--- src/rtl/cb_vm_agd_pkg.sv ---
// Shared widths for the covariance-bank address path, used by the CB memory,
// the vm sequencer and the base-address generator.
package cb_vm_agd_pkg;

    localparam int CB_AW_DEF   = 17;
    localparam int ROW_LEN_DEF = 10;
    localparam int PROD_W_DEF  = 2 * ROW_LEN_DEF + 1;

    // Reference triangular number g*(g+1)/2 at the default widths, modulo 2^CB_AW.
    function automatic logic [CB_AW_DEF-1:0] tri_num(input logic [ROW_LEN_DEF-1:0] g);
        logic [PROD_W_DEF-1:0] p;
        p = PROD_W_DEF'(g) * (PROD_W_DEF'(g) + PROD_W_DEF'(1'b1));
        return CB_AW_DEF'(p >> 1);
    endfunction

endpackage

--- src/rtl/cb_vm_agd_mul.sv ---
// Combinational shift-add multiplier producing g*(g+1) at full width.
module cb_vm_agd_mul
    import cb_vm_agd_pkg::*;
#(
    parameter int ROW_LEN = ROW_LEN_DEF
) (
    input  logic [ROW_LEN-1:0]   g,
    output logic [2*ROW_LEN:0]   prod
);

    localparam int PW = 2 * ROW_LEN + 1;

    logic [ROW_LEN:0] g_inc_s;
    logic [PW-1:0]    acc_s;

    assign g_inc_s = {1'b0, g} + {{ROW_LEN{1'b0}}, 1'b1};

    // Accumulate g shifted by each set bit of g+1; the sum cannot exceed PW bits.
    always_comb begin
        acc_s = {PW{1'b0}};
        for (int i = 0; i <= ROW_LEN; i++) begin
            if (g_inc_s[i]) begin
                acc_s = acc_s + (PW'(g) << i);
            end else begin
                acc_s = acc_s;
            end
        end
    end

    assign prod = acc_s;

endmodule

--- src/rtl/cb_vm_agd.sv ---
// Base-address generator for a group's row in lower-triangular covariance
// storage: CB_base_addr = g*(g+1)/2 mod 2^CB_AW, two enabled pipeline stages.
module cb_vm_agd
    import cb_vm_agd_pkg::*;
#(
    parameter int CB_AW   = CB_AW_DEF,
    parameter int ROW_LEN = ROW_LEN_DEF
) (
    input  logic               clk,
    input  logic               sys_rst,
    input  logic               en,
    input  logic [ROW_LEN-1:0] group_cnt,
    output logic [CB_AW-1:0]   CB_base_addr
);

    localparam int PW = 2 * ROW_LEN + 1;

    logic [PW-1:0] prod_s;
    logic [PW-1:0] prod_r;
    logic [PW-1:0] half_s;

    cb_vm_agd_mul #(
        .ROW_LEN (ROW_LEN)
    ) u_mul (
        .g    (group_cnt),
        .prod (prod_s)
    );

    // Product of consecutive integers is even, so the shift divides exactly.
    assign half_s = prod_r >> 1;

    // Stage 1: capture the full-width product.
    always_ff @(posedge clk) begin
        if (sys_rst) begin
            prod_r <= {PW{1'b0}};
        end else if (en) begin
            prod_r <= prod_s;
        end else begin
            prod_r <= prod_r;
        end
    end

    // Stage 2: halve and wrap to the CB address width.
    always_ff @(posedge clk) begin
        if (sys_rst) begin
            CB_base_addr <= {CB_AW{1'b0}};
        end else if (en) begin
            CB_base_addr <= CB_AW'(half_s);
        end else begin
            CB_base_addr <= CB_base_addr;
        end
    end

endmodule

--- config.mk ---
export PLATFORM = ihp-sg13g2
export DESIGN_NAME = cb_vm_agd
export DESIGN_NICKNAME = d
export VERILOG_FILES = /design/src/rtl/cb_vm_agd_pkg.sv /design/src/rtl/cb_vm_agd_mul.sv /design/src/rtl/cb_vm_agd.sv
export SDC_FILE = /design/constraint.sdc
export NUM_CORES = 1
export LEC_CHECK = 0
export BUFFER_PORTS_ARGS = -buffer_cell sg13g2_buf_2
export CORE_MARGIN = 24
export CORE_UTILIZATION = 60
export CTS_BUF_LIST = sg13g2_buf_8 sg13g2_buf_16
export DETAILED_ROUTE_END_ITERATION = 7
export HOLD_SLACK_MARGIN = 0.05
export PLACE_DENSITY = 0.79
export SYNTH_ARGS = -nofsm -noshare
export SYNTH_HDL_FRONTEND = slang
export SYNTH_SLANG_ARGS = --single-unit
--- constraint.sdc ---
create_clock -name clk -period 5.8 [get_ports clk]
set_input_delay 0.29 -clock clk [delete_from_list [all_inputs] [get_ports clk]]
set_output_delay 0.29 -clock clk [all_outputs]
set_load 0.1 [all_outputs]
==> reports/results.ini, run 1 <==
[status]
status = finished with violations
violations = negative setup slack

[route]
drtAntennaViolNets = 0
firstDrtPassIters = 6
drt_iter0_drc = 1262
vias_per_cell = 6.58
wl_um = 45600
wire_per_inst_um = 21.9
drc_errors = 0
vias = 13700

[die]
ioPinCount = 30
die_w_um = 227
start_util_pct = 61.7
core_area_mm2 = 0.0310
die-area_mm2 = 0.0514
nWellTaps = 0
die_h_um = 227
fp-row-count = 46

[clocking]
hold_buffers = 0
cts_tree = built
clkTransAtPathRegs_ps = 30
clock_path_buffers = 2
cts_max_level = 3
root_buffer = buf_8
clk_latency_ps = 170
cts_sinks = 34
cts_inserted_buffers = 9

[yosys]
ys_warn_count = 1
syn_area_mm2 = 0.0192
synth_flop_cell = dfrbpq_1
synthTopCellsByArea = dfrbpq_1, nand2_1, o21ai_1
synth_cells = 1624
ys_ff_latch = 34
avgSynthCellArea_um2 = 11.8
yosys.area.top_type = dfrbpq_1
ys_types = 48
synth-seq-area-share_pct = 8.69
yosysTopAreaCellShare_pct = 8.69

[worst_setup_path]
worstPathArrival_ps = 6040
crit_type = input port to register
critPathTopFamily = compound AO/OA/AOI/OAI gates
cp-endpoint = prod_r[16]$_SDFFE_PP0P_
critPathMaxStageDelay_ps = 220
cp.depth = 49
cp_max_fo = 6
cp.required_ps = 5830
regToRegEndpoint = prod_r[1]$_SDFFE_PP0P_
cp-startpoint = group_cnt[4]
rrSetupSlack_ps = 5260
cp_common_cell = buf_2
cpMaxStageDelayCell = a221oi_1
path_buf_inv = 15
start_kind = input port
cp-end-kind = register
r2r_start = prod_r[1]$_SDFFE_PP0P_
rr_worst_depth = 3

[placed_design]
gp_congestion = 0.511
dp_cells = 1976
place_ws_ps = -384
dp_hpwl_um = 36300
port-buffer-count = 29

[global_route]
grt_pass1_vias = 12100
gr-usage-metal2_pct = 29.8
track_usage_pct = 11.1
busiest_layer = Metal2
grt_pass1_wl_um = 72300
grtUsagemetal4_pct = 0.647
grt_max_degree = 9
antenna_found_initial = 0
overflow = 0
metal3_usage_pct = 15.5

[sta]
fin_worst_skew_ps = 2.31
worst_slew_pin_slew_ps = 372
relSlewSlack_pct = 85.2
finalSetupTns_ps = -404
fmax_mhz = 166
finalCritPeriodShare_pct = 104
finalHoldViolations = 0
rsz0062_at_grt = yes
drv_fanout = 0
fin_ws_ps = -207
period_needed_ps = 6010
setup_violations = 2
maxSlewViolCount = 0
hold_ws_ps = 299

[run]
cap_violations = 0

[pwr]
cellLeakagePower_nw = 726
power.density_mw_per_mm2 = 155
ir_worst_vdd_v = 0.00545
total_power_w = 0.00333

[final_layout]
syn_to_final_growth_pct = 12.2
final_common_cell = buf_1
final_nets = 2090
layout-drive-gt1-share_pct = 12.2
fill_cells = 1581
final_cells = 2081
final_cell_mix = buf_1, nand2_1, nor2_1
diodes = 0

[min_path]
min_path_type = register to register
holdPathStages = 2

per-layer routing:
metal / share of wire, % / wire length (µm) / vias up
Metal5: 0.094 / 43 / -
Metal4: 11 / 5070 / 12
Metal3: 39 / 17600 / 996
Metal2: 50 / 22900 / 6111
Metal1: - / - / 6576
worst reg2reg max path, stage delays in order, from the launching register on:
cell and delay (ps):
dfrbpq_1 180, nor2b_1 130, a21oi_1 60, nor2_1 50
logic make-up after synthesis:
family,after synthesis,synth area share (%)
muxes,64,6.49
buffers and inverters,269,20.0
DFF,34,8.69
other,1,0.0379
and+or+nand+nor,767,36.6
xor gates and xnor gates,82,6.21
AOI/OAI and AO/OA,407,22.0
stage by stage:
stage / instance area (µm²) / utilization [%]
global placement: 20200 / 65.0
detailed placement: 20200 / 65.0
CTS: 20800 / 67.0
global route: 21500 / 69.3
floorplan: 19500 / -
finish: 21500 / 69.3
sequential cells by signal, indices dropped and copies added (netlist names):
signal,flops
CB_base_addr,17
prod_r,17
repair_timing:
| action | CTS | global route |
|---|---|---|
| pin swaps | 78 | 132 |
| setup endpoints to repair | 2 | 5 |
| resized for setup | 25 | 60 |
| setup buffers | 34 | 62 |
worst min-delay path by stage:
stage / startpoint / end / slack (ps)
after floorplan: prod_r[16]$_SDFFE_PP0P_ / prod_r[16]$_SDFFE_PP0P_ / 270
after global placement: prod_r[9]$_SDFFE_PP0P_ / CB_base_addr[8]$_SDFFE_PP0P_ / 280
after detailed placement: prod_r[10]$_SDFFE_PP0P_ / CB_base_addr[9]$_SDFFE_PP0P_ / 290
after CTS: sys_rst / CB_base_addr[3]$_SDFFE_PP0P_ / 290
after global routing: sys_rst / CB_base_addr[3]$_SDFFE_PP0P_ / 290
final: prod_r[10]$_SDFFE_PP0P_ / CB_base_addr[9]$_SDFFE_PP0P_ / 300
synth_stat cells, drive strengths merged, types with 20 or more instances:
cell type  instances
a22oi             36
nor3              56
and3              20
and2              39
o21ai            145
nor2             163
inv               24
a21oi            134
or2               26
buf              245
dfrbpq            34
nand4             54
nor4              22
a221oi            45
nand3             86
xnor2             67
nand2b            30
a21o              47
nand2            191
mux2              61
power by group:
part | internal (W) | switching, W
logic | 0.00131 | 0.00143
registers | 0.000380 | 0.0000156
clock network | 0.000117 | 0.0000663
total | 0.00181 | 0.00152
cell type report:
type / count / area, µm² / share of cell area (%)
clock buffers: 9 / 212 / 0.987
repair buffers: 654 / 5330 / 24.8
flip-flops and latches: 34 / 1670 / 7.75
inverters: 24 / 149 / 0.692
clock inverters: 6 / 32.7 / 0.152
multi-input cells: 1320 / 13900 / 64.5
tie cells: 34 / 247 / 1.15
No activity file was read; power rests on OpenSTA's default activity.
==> inputs of run 2 (changes only) <==
GPL_TIMING_DRIVEN = 0   (was unset)
==> run 2 against run 1 <==
  * The flow still finishes with violations (negative setup slack)
  * Combinational power is 7% higher
  * Global-route usage is 1.6 points higher
  * Clock-buffer cell count stayed put
  * Sequential share of layout area is 0.52 points lower
  * Critical path type unchanged
  * Largest cell class unchanged
==> reports/results.ini, run 2 (synthesis gave the netlist of run 1 again) <==
[clocking]
clk_latency_ps = 170  ; about the same
cts_max_level = 3  ; unchanged
root_buffer = buf_8  ; unchanged
clock_path_buffers = 2  ; unchanged
cts_sinks = 34  ; unchanged
hold_buffers = 0  ; unchanged
cts_tree = built  ; unchanged
cts_inserted_buffers = 9  ; unchanged
clkTransAtPathRegs_ps = 30  ; about the same

[final_layout]
final_area_mm2 = 0.0230  ; was 0.0215 mm²
layout-drive-gt1-share_pct = 19.4  ; was 12.2%
final_common_cell = buf_1  ; unchanged
top_regs = CB_base_addr: 17 flops, prod_r: 17 flops  ; unchanged
diodes = 0  ; unchanged
final_cell_mix = buf_1, nand2_1, nor2_1  ; unchanged
fill_cells = 1512  ; was 1581
final_nets = 2008  ; was 2090
syn_to_final_growth_pct = 20.3  ; was 12.2%

[sta]
worst_slew_pin_slew_ps = 372  ; about the same
drv_fanout = 0  ; unchanged
finalSetupTns_ps = -1040  ; was -404 ps
relSlewSlack_pct = 85.2  ; about the same
fin_worst_skew_ps = 2.03  ; was 2.31 ps
finalHoldViolations = 0  ; unchanged
period_needed_ps = 6300  ; was 6010 ps
fin_ws_ps = -502  ; was -207 ps
hold_ws_ps = 297  ; was 299 ps
setup_violations = 3  ; was 2
fmax_mhz = 159  ; was 166 MHz
maxSlewViolCount = 0  ; unchanged
finalCritPeriodShare_pct = 109  ; was 104%
rsz0062_at_grt = yes  ; unchanged

[worst_setup_path]
rr_worst_depth = 3  ; unchanged
cp_common_cell = buf_2  ; unchanged
regToRegEndpoint = prod_r[1]$_SDFFE_PP0P_  ; unchanged
critPathMaxStageDelay_ps = 260  ; was 220 ps
start_kind = input port  ; unchanged
cp_max_fo = 8  ; was 6
path_buf_inv = 19  ; was 15
critPathTopFamily = buffers and inverters  ; was compound AO/OA/AOI/OAI gates
cpMaxStageDelayCell = a221oi_1  ; unchanged
crit_type = input port to register  ; unchanged
r2r_start = prod_r[1]$_SDFFE_PP0P_  ; unchanged
cp.required_ps = 5840  ; was 5830 ps
worstPathArrival_ps = 6340  ; was 6040 ps
rrSetupSlack_ps = 5280  ; was 5260 ps
cp-end-kind = register  ; unchanged

[die]
nWellTaps = 0  ; unchanged
core_area_mm2 = 0.0310  ; unchanged
die-area_mm2 = 0.0514  ; unchanged
start_util_pct = 61.7  ; unchanged
die_h_um = 227  ; unchanged
die_w_um = 227  ; unchanged
fp-row-count = 46  ; unchanged
ioPinCount = 30  ; unchanged

[pwr]
power.density_mw_per_mm2 = 153  ; was 155 mW/mm²
cellLeakagePower_nw = 680  ; was 726 nW
ir_worst_vdd_v = 0.00551  ; was 0.00545 V
total_power_w = 0.00352  ; was 0.00333 W

[placed_design]
port-buffer-count = 18  ; was 29
dp_hpwl_um = 38800  ; was 36300 µm
dpl_cell_area_mm2 = 0.0204  ; was 0.0202 mm²
gp_congestion = 0.497  ; was 0.511

[global_route]
busiest_layer = Metal2  ; unchanged
metal3_usage_pct = 17.7  ; was 15.5%
overflow = 0  ; unchanged
grtUsagemetal4_pct = 1.92  ; was 0.647%
gr-usage-metal2_pct = 33.0  ; was 29.8%
grt_pass1_vias = 12100  ; about the same
antenna_found_initial = 0  ; unchanged
track_usage_pct = 12.7  ; was 11.1%
grt_max_degree = 11  ; was 9
grt_pass1_wl_um = 78900  ; was 72300 µm

[min_path]
hold_end = CB_base_addr[14]$_SDFFE_PP0P_  ; was CB_base_addr[9]$_SDFFE_PP0P_
holdPathStages = 2  ; unchanged
min_path_type = register to register  ; unchanged
hp-start = prod_r[15]$_SDFFE_PP0P_  ; was prod_r[10]$_SDFFE_PP0P_

[status]
violations = negative setup slack  ; unchanged
status = finished with violations  ; unchanged

[route]
drt_iter0_drc = 1156  ; was 1262
drc_errors = 0  ; unchanged
wl_um = 51500  ; was 45600 µm
vias_per_cell = 6.81  ; was 6.58
firstDrtPassIters = 5  ; was 6
wire_per_inst_um = 25.8  ; was 21.9 µm
drtAntennaViolNets = 0  ; unchanged
vias = 13600  ; was 13700

[run]
cap_violations = 0  ; unchanged

[run 2: cell types whose count changed in the layout (fill, tap and decap cells not counted), moves of 5 or more]
cell     delta
a21oi_1     -6
a21oi_2     +6
buf_1     -197
buf_16     +25
buf_2       +5
buf_4      +36
buf_8      +49
[run 2: where the power goes]
group / switching (W) / internal [W] / total, W
combinational: 0.00145 / 0.00149 / 0.00294
sequential: 0.0000153 / 0.000380 / 0.000396
clock: 0.0000647 / 0.000117 / 0.000182
total: 0.00153 / 0.00199 / 0.00352
[run 2: cell type report]
type                            count  area [µm²]  share of cell area [%]
Buffer                            216        3440                    14.9
Clock buffer                        9         212                   0.921
Clock inverter                      6        32.7                   0.142
Inverter                           24         149                   0.646
Multi-Input combinational cell   1320       14000                    60.7
Sequential cell                    34        1670                    7.23
Tie cell                           34         247                    1.07
Timing Repair Buffer              356        3310                    14.4
[run 2: worst max path at each step]
stage                     cells past startpoint  slack (ps)                       to         start
after detailed placement                     53       -1530  prod_r[17]$_SDFFE_PP0P_  group_cnt[1]
after floorplan                              49         -40  prod_r[17]$_SDFFE_PP0P_  group_cnt[0]
final                                        52        -500  prod_r[17]$_SDFFE_PP0P_  group_cnt[0]
after global routing                         54        -820  prod_r[17]$_SDFFE_PP0P_  group_cnt[4]
after global placement                       48        -650  prod_r[17]$_SDFFE_PP0P_  group_cnt[4]
after CTS                                    49        -230  prod_r[17]$_SDFFE_PP0P_  group_cnt[4]
[run 2: repair_timing]
item                       in CTS  in global routing
setup endpoints to repair       5                  4
pin swaps                     127                112
gates resized for setup       151                 44
setup buffers                 170                 65
[run 2: metal layers]
layer   part of all wire (%)  wire length [µm]
Metal4                    12              6400
Metal3                    40             20500
Metal5                 0.072                37
Metal2                    48             24600
[run 2: per-stage QoR]
step	utilization, %	setup slack, ps	instances
final	74.2	-502	1999
after CTS	72.3	-229	1942
after floorplan	-	-43.9	1657
after detailed placement	65.7	-1530	1782
after global routing	74.2	-822	1999
after global placement	63.2	-648	1675
[run 2: tightest hold or removal path: cells and delay by family, from the launching register on]
family	cells	cell delay (ps)
flops	1	170
simple gates	1	40
compound gates	1	50
==> inputs of run 3 (changes only) <==
CELL_PAD_IN_SITES_DETAIL_PLACEMENT = 1   (was unset)
CELL_PAD_IN_SITES_GLOBAL_PLACEMENT = 2   (was unset)
CORE_UTILIZATION = 37   (was 60)
PLACE_DENSITY = unset   (was 0.79)
PLACE_DENSITY_LB_ADDON = 0.1   (was unset)
SYNTH_HIERARCHICAL = 1   (was unset)
==> run 3 against run 2 <==
  * The run still ends with negative setup slack unresolved
  * Power increased by 3.0%
  * Setup slack got worse by 130 ps
  * Non-clock buffer count increased by 22
  * Via count increased by 0.12%
  * Maximum frequency decreased by 1.9%
  * Register-to-register slack about the same
==> reports/results.ini, run 3 <==
[worst_setup_path]
critPathMaxStageDelay_ps = 340  ; was 260 ps
start_kind = input port  ; unchanged
cp-end-kind = register  ; unchanged
cp_common_cell = buf_1  ; was buf_2
cp.required_ps = 5840  ; about the same
worstPathArrival_ps = 6470  ; was 6340 ps
cpMaxStageDelayCell = a221oi_1  ; unchanged
cp_max_fo = 8  ; unchanged
crit_type = input port to register  ; unchanged

[route]
drt_iter0_drc = 921  ; was 1156
firstDrtPassIters = 5  ; unchanged
top_layer = Metal5  ; unchanged
vias = 13600  ; about the same
wl_um = 63500  ; was 51500 µm
drtAntennaViolNets = 0  ; unchanged
wire_per_inst_um = 30.7  ; was 25.8 µm
wl_metal4_um = 2960  ; was 6400 µm
dr_wl_metal3_um = 26200  ; was 20500 µm
vias_per_cell = 6.58  ; was 6.81
metal2Wirelength_um = 34300  ; was 24600 µm
drc_errors = 0  ; unchanged

[die]
nWellTaps = 0  ; unchanged
die_w_um = 274  ; was 227 µm
start_util_pct = 37.5  ; was 61.7%
die_h_um = 274  ; was 227 µm
core_area_mm2 = 0.0503  ; was 0.0310 mm²
fp-row-count = 59  ; was 46
ioPinCount = 30  ; unchanged
die-area_mm2 = 0.0749  ; was 0.0514 mm²

[pwr]
power.density_mw_per_mm2 = 155  ; was 153 mW/mm²
cellLeakagePower_nw = 1600  ; was 680 nW
ir_worst_vdd_v = 0.00246  ; was 0.00551 V

[sta]
finalHoldViolations = 0  ; unchanged
fin_ws_ps = -627  ; was -502 ps
maxSlewViolCount = 0  ; unchanged
setup_violations = 4  ; was 3
finalCritPeriodShare_pct = 111  ; was 109%
fmax_mhz = 156  ; was 159 MHz
rsz0062_at_grt = yes  ; unchanged
drv_fanout = 0  ; unchanged
period_needed_ps = 6430  ; was 6300 ps
fin_worst_skew_ps = 2.16  ; was 2.03 ps
relSlewSlack_pct = 83.8  ; was 85.2%
worst_slew_pin_slew_ps = 405  ; was 372 ps

[final_layout]
final_util_pct = 46.4  ; was 74.2%
final_nets = 2079  ; was 2008
diodes = 0  ; unchanged
top_regs = CB_base_addr: 17 flops, prod_r: 17 flops  ; unchanged
fill_cells = 3931  ; was 1512
layout-drive-gt1-share_pct = 19.8  ; was 19.4%
multiInputGateArea_mm2 = 0.0146  ; was 0.0140 mm²
syn_to_final_growth_pct = 23.9  ; was 20.3%
final_cell_mix = buf_1, nor2_1, nand2_1  ; was buf_1, nand2_1, nor2_1
final_common_cell = buf_1  ; unchanged
final_area_mm2 = 0.0234  ; was 0.0230 mm²
seq_area_mm2 = 0.00167  ; unchanged

[yosys]
synth_cells = 1668  ; was 1624
syn_area_mm2 = 0.0189  ; was 0.0192 mm²
ys_warn_count = 4  ; was 1
avgSynthCellArea_um2 = 11.3  ; was 11.8 µm²

[placed_design]
dpl_cell_area_mm2 = 0.0201  ; was 0.0204 mm²
gp_congestion = 0.453  ; was 0.497
port-buffer-count = 19  ; was 18
dp_hpwl_um = 49800  ; was 38800 µm

[global_route]
grt_pass1_wl_um = 94600  ; was 78900 µm
grt_pass1_vias = 13200  ; was 12100
grt_max_degree = 9  ; was 11
antenna_found_initial = 0  ; unchanged
track_usage_pct = 10.5  ; was 12.7%
overflow = 0  ; unchanged

[clocking]
cts_sinks = 34  ; unchanged
root_buffer = buf_8  ; unchanged
cts_tree = built  ; unchanged
clock_path_buffers = 2  ; unchanged
clkTransAtPathRegs_ps = 30  ; about the same
hold_buffers = 0  ; unchanged
cts_max_level = 3  ; unchanged
cts_inserted_buffers = 9  ; unchanged
clk_latency_ps = 170  ; about the same

[run]
cap_violations = 0  ; unchanged

[status]
violations = negative setup slack  ; unchanged
status = finished with violations  ; unchanged

[min_path]
min_path_type = input port to register  ; was register to register

-- run 3: path summary, 6_finish.rpt --
kind / start / end / slack [ps] / depth (start not counted)
max: group_cnt[4] / prod_r[16]$_SDFFE_PP0P_ / -630 / 55
min: sys_rst / prod_r[14]$_SDFFE_PP0P_ / 280 / 2
max reg2reg: prod_r[11]$_SDFFE_PP0P_ / prod_r[11]$_SDFFE_PP0P_ / 5290 / 2
min reg2reg: prod_r[17]$_SDFFE_PP0P_ / CB_base_addr[16]$_SDFFE_PP0P_ / 290 / 2
-- run 3: final cells by class --
type | count | area share (%)
tie | 34 | 1.06
clock buffer | 9 | 0.909
buffer | 217 | 12.1
inverter | 22 | 0.714
clock inverter | 6 | 0.140
sequential | 34 | 7.13
timing repair buffer | 377 | 15.6
multi-input combinational | 1371 | 62.4
-- run 3: routing by layer --
layer / track usage [%] / up-vias
Metal5: 0 / -
Metal2: 27.6 / 6582
Metal1: - / 6610
Metal3: 15.5 / 428
Metal4: 0.248 / 3
-- run 3: where the power goes --
group          switching (W)  total, W  internal, W
Clock              0.0000703  0.000188     0.000117
Sequential         0.0000142  0.000385     0.000371
Combinational        0.00162   0.00305      0.00143
-- run 3: worst max-delay path, delay by kind of cell --
kind	cells	cell delay (ps)
AND/OR/NAND/NOR	17	1770
multiplexers	4	600
buffers and inverters	20	1890
AO/OA/AOI/OAI	10	1300
XOR/XNOR	4	600
-- run 3: timing repair --
item / in CTS / in global routing
gates resized for setup: 171 / 68
setup buffers: 168 / 94
setup endpoints to repair: 7 / 5
pin swaps: 112 / 104
-- run 3: stage by stage --
| stage | cells | setup WS, ps | total power, W | TNS, ps | hold WS, ps |
|---|---|---|---|---|---|
| floorplan | 1701 | 36.2 | 0.00238 | 0 | 271 |
| global placement | 1720 | -926 | 0.00280 | -2710 | 283 |
| detailed placement | 1830 | -2130 | 0.00289 | -10110 | 290 |
| CTS | 1998 | -390 | 0.00340 | -796 | 273 |
| global route | 2070 | -953 | 0.00390 | -2790 | 281 |
| finish | 2070 | -627 | 0.00362 | -1510 | 285 |
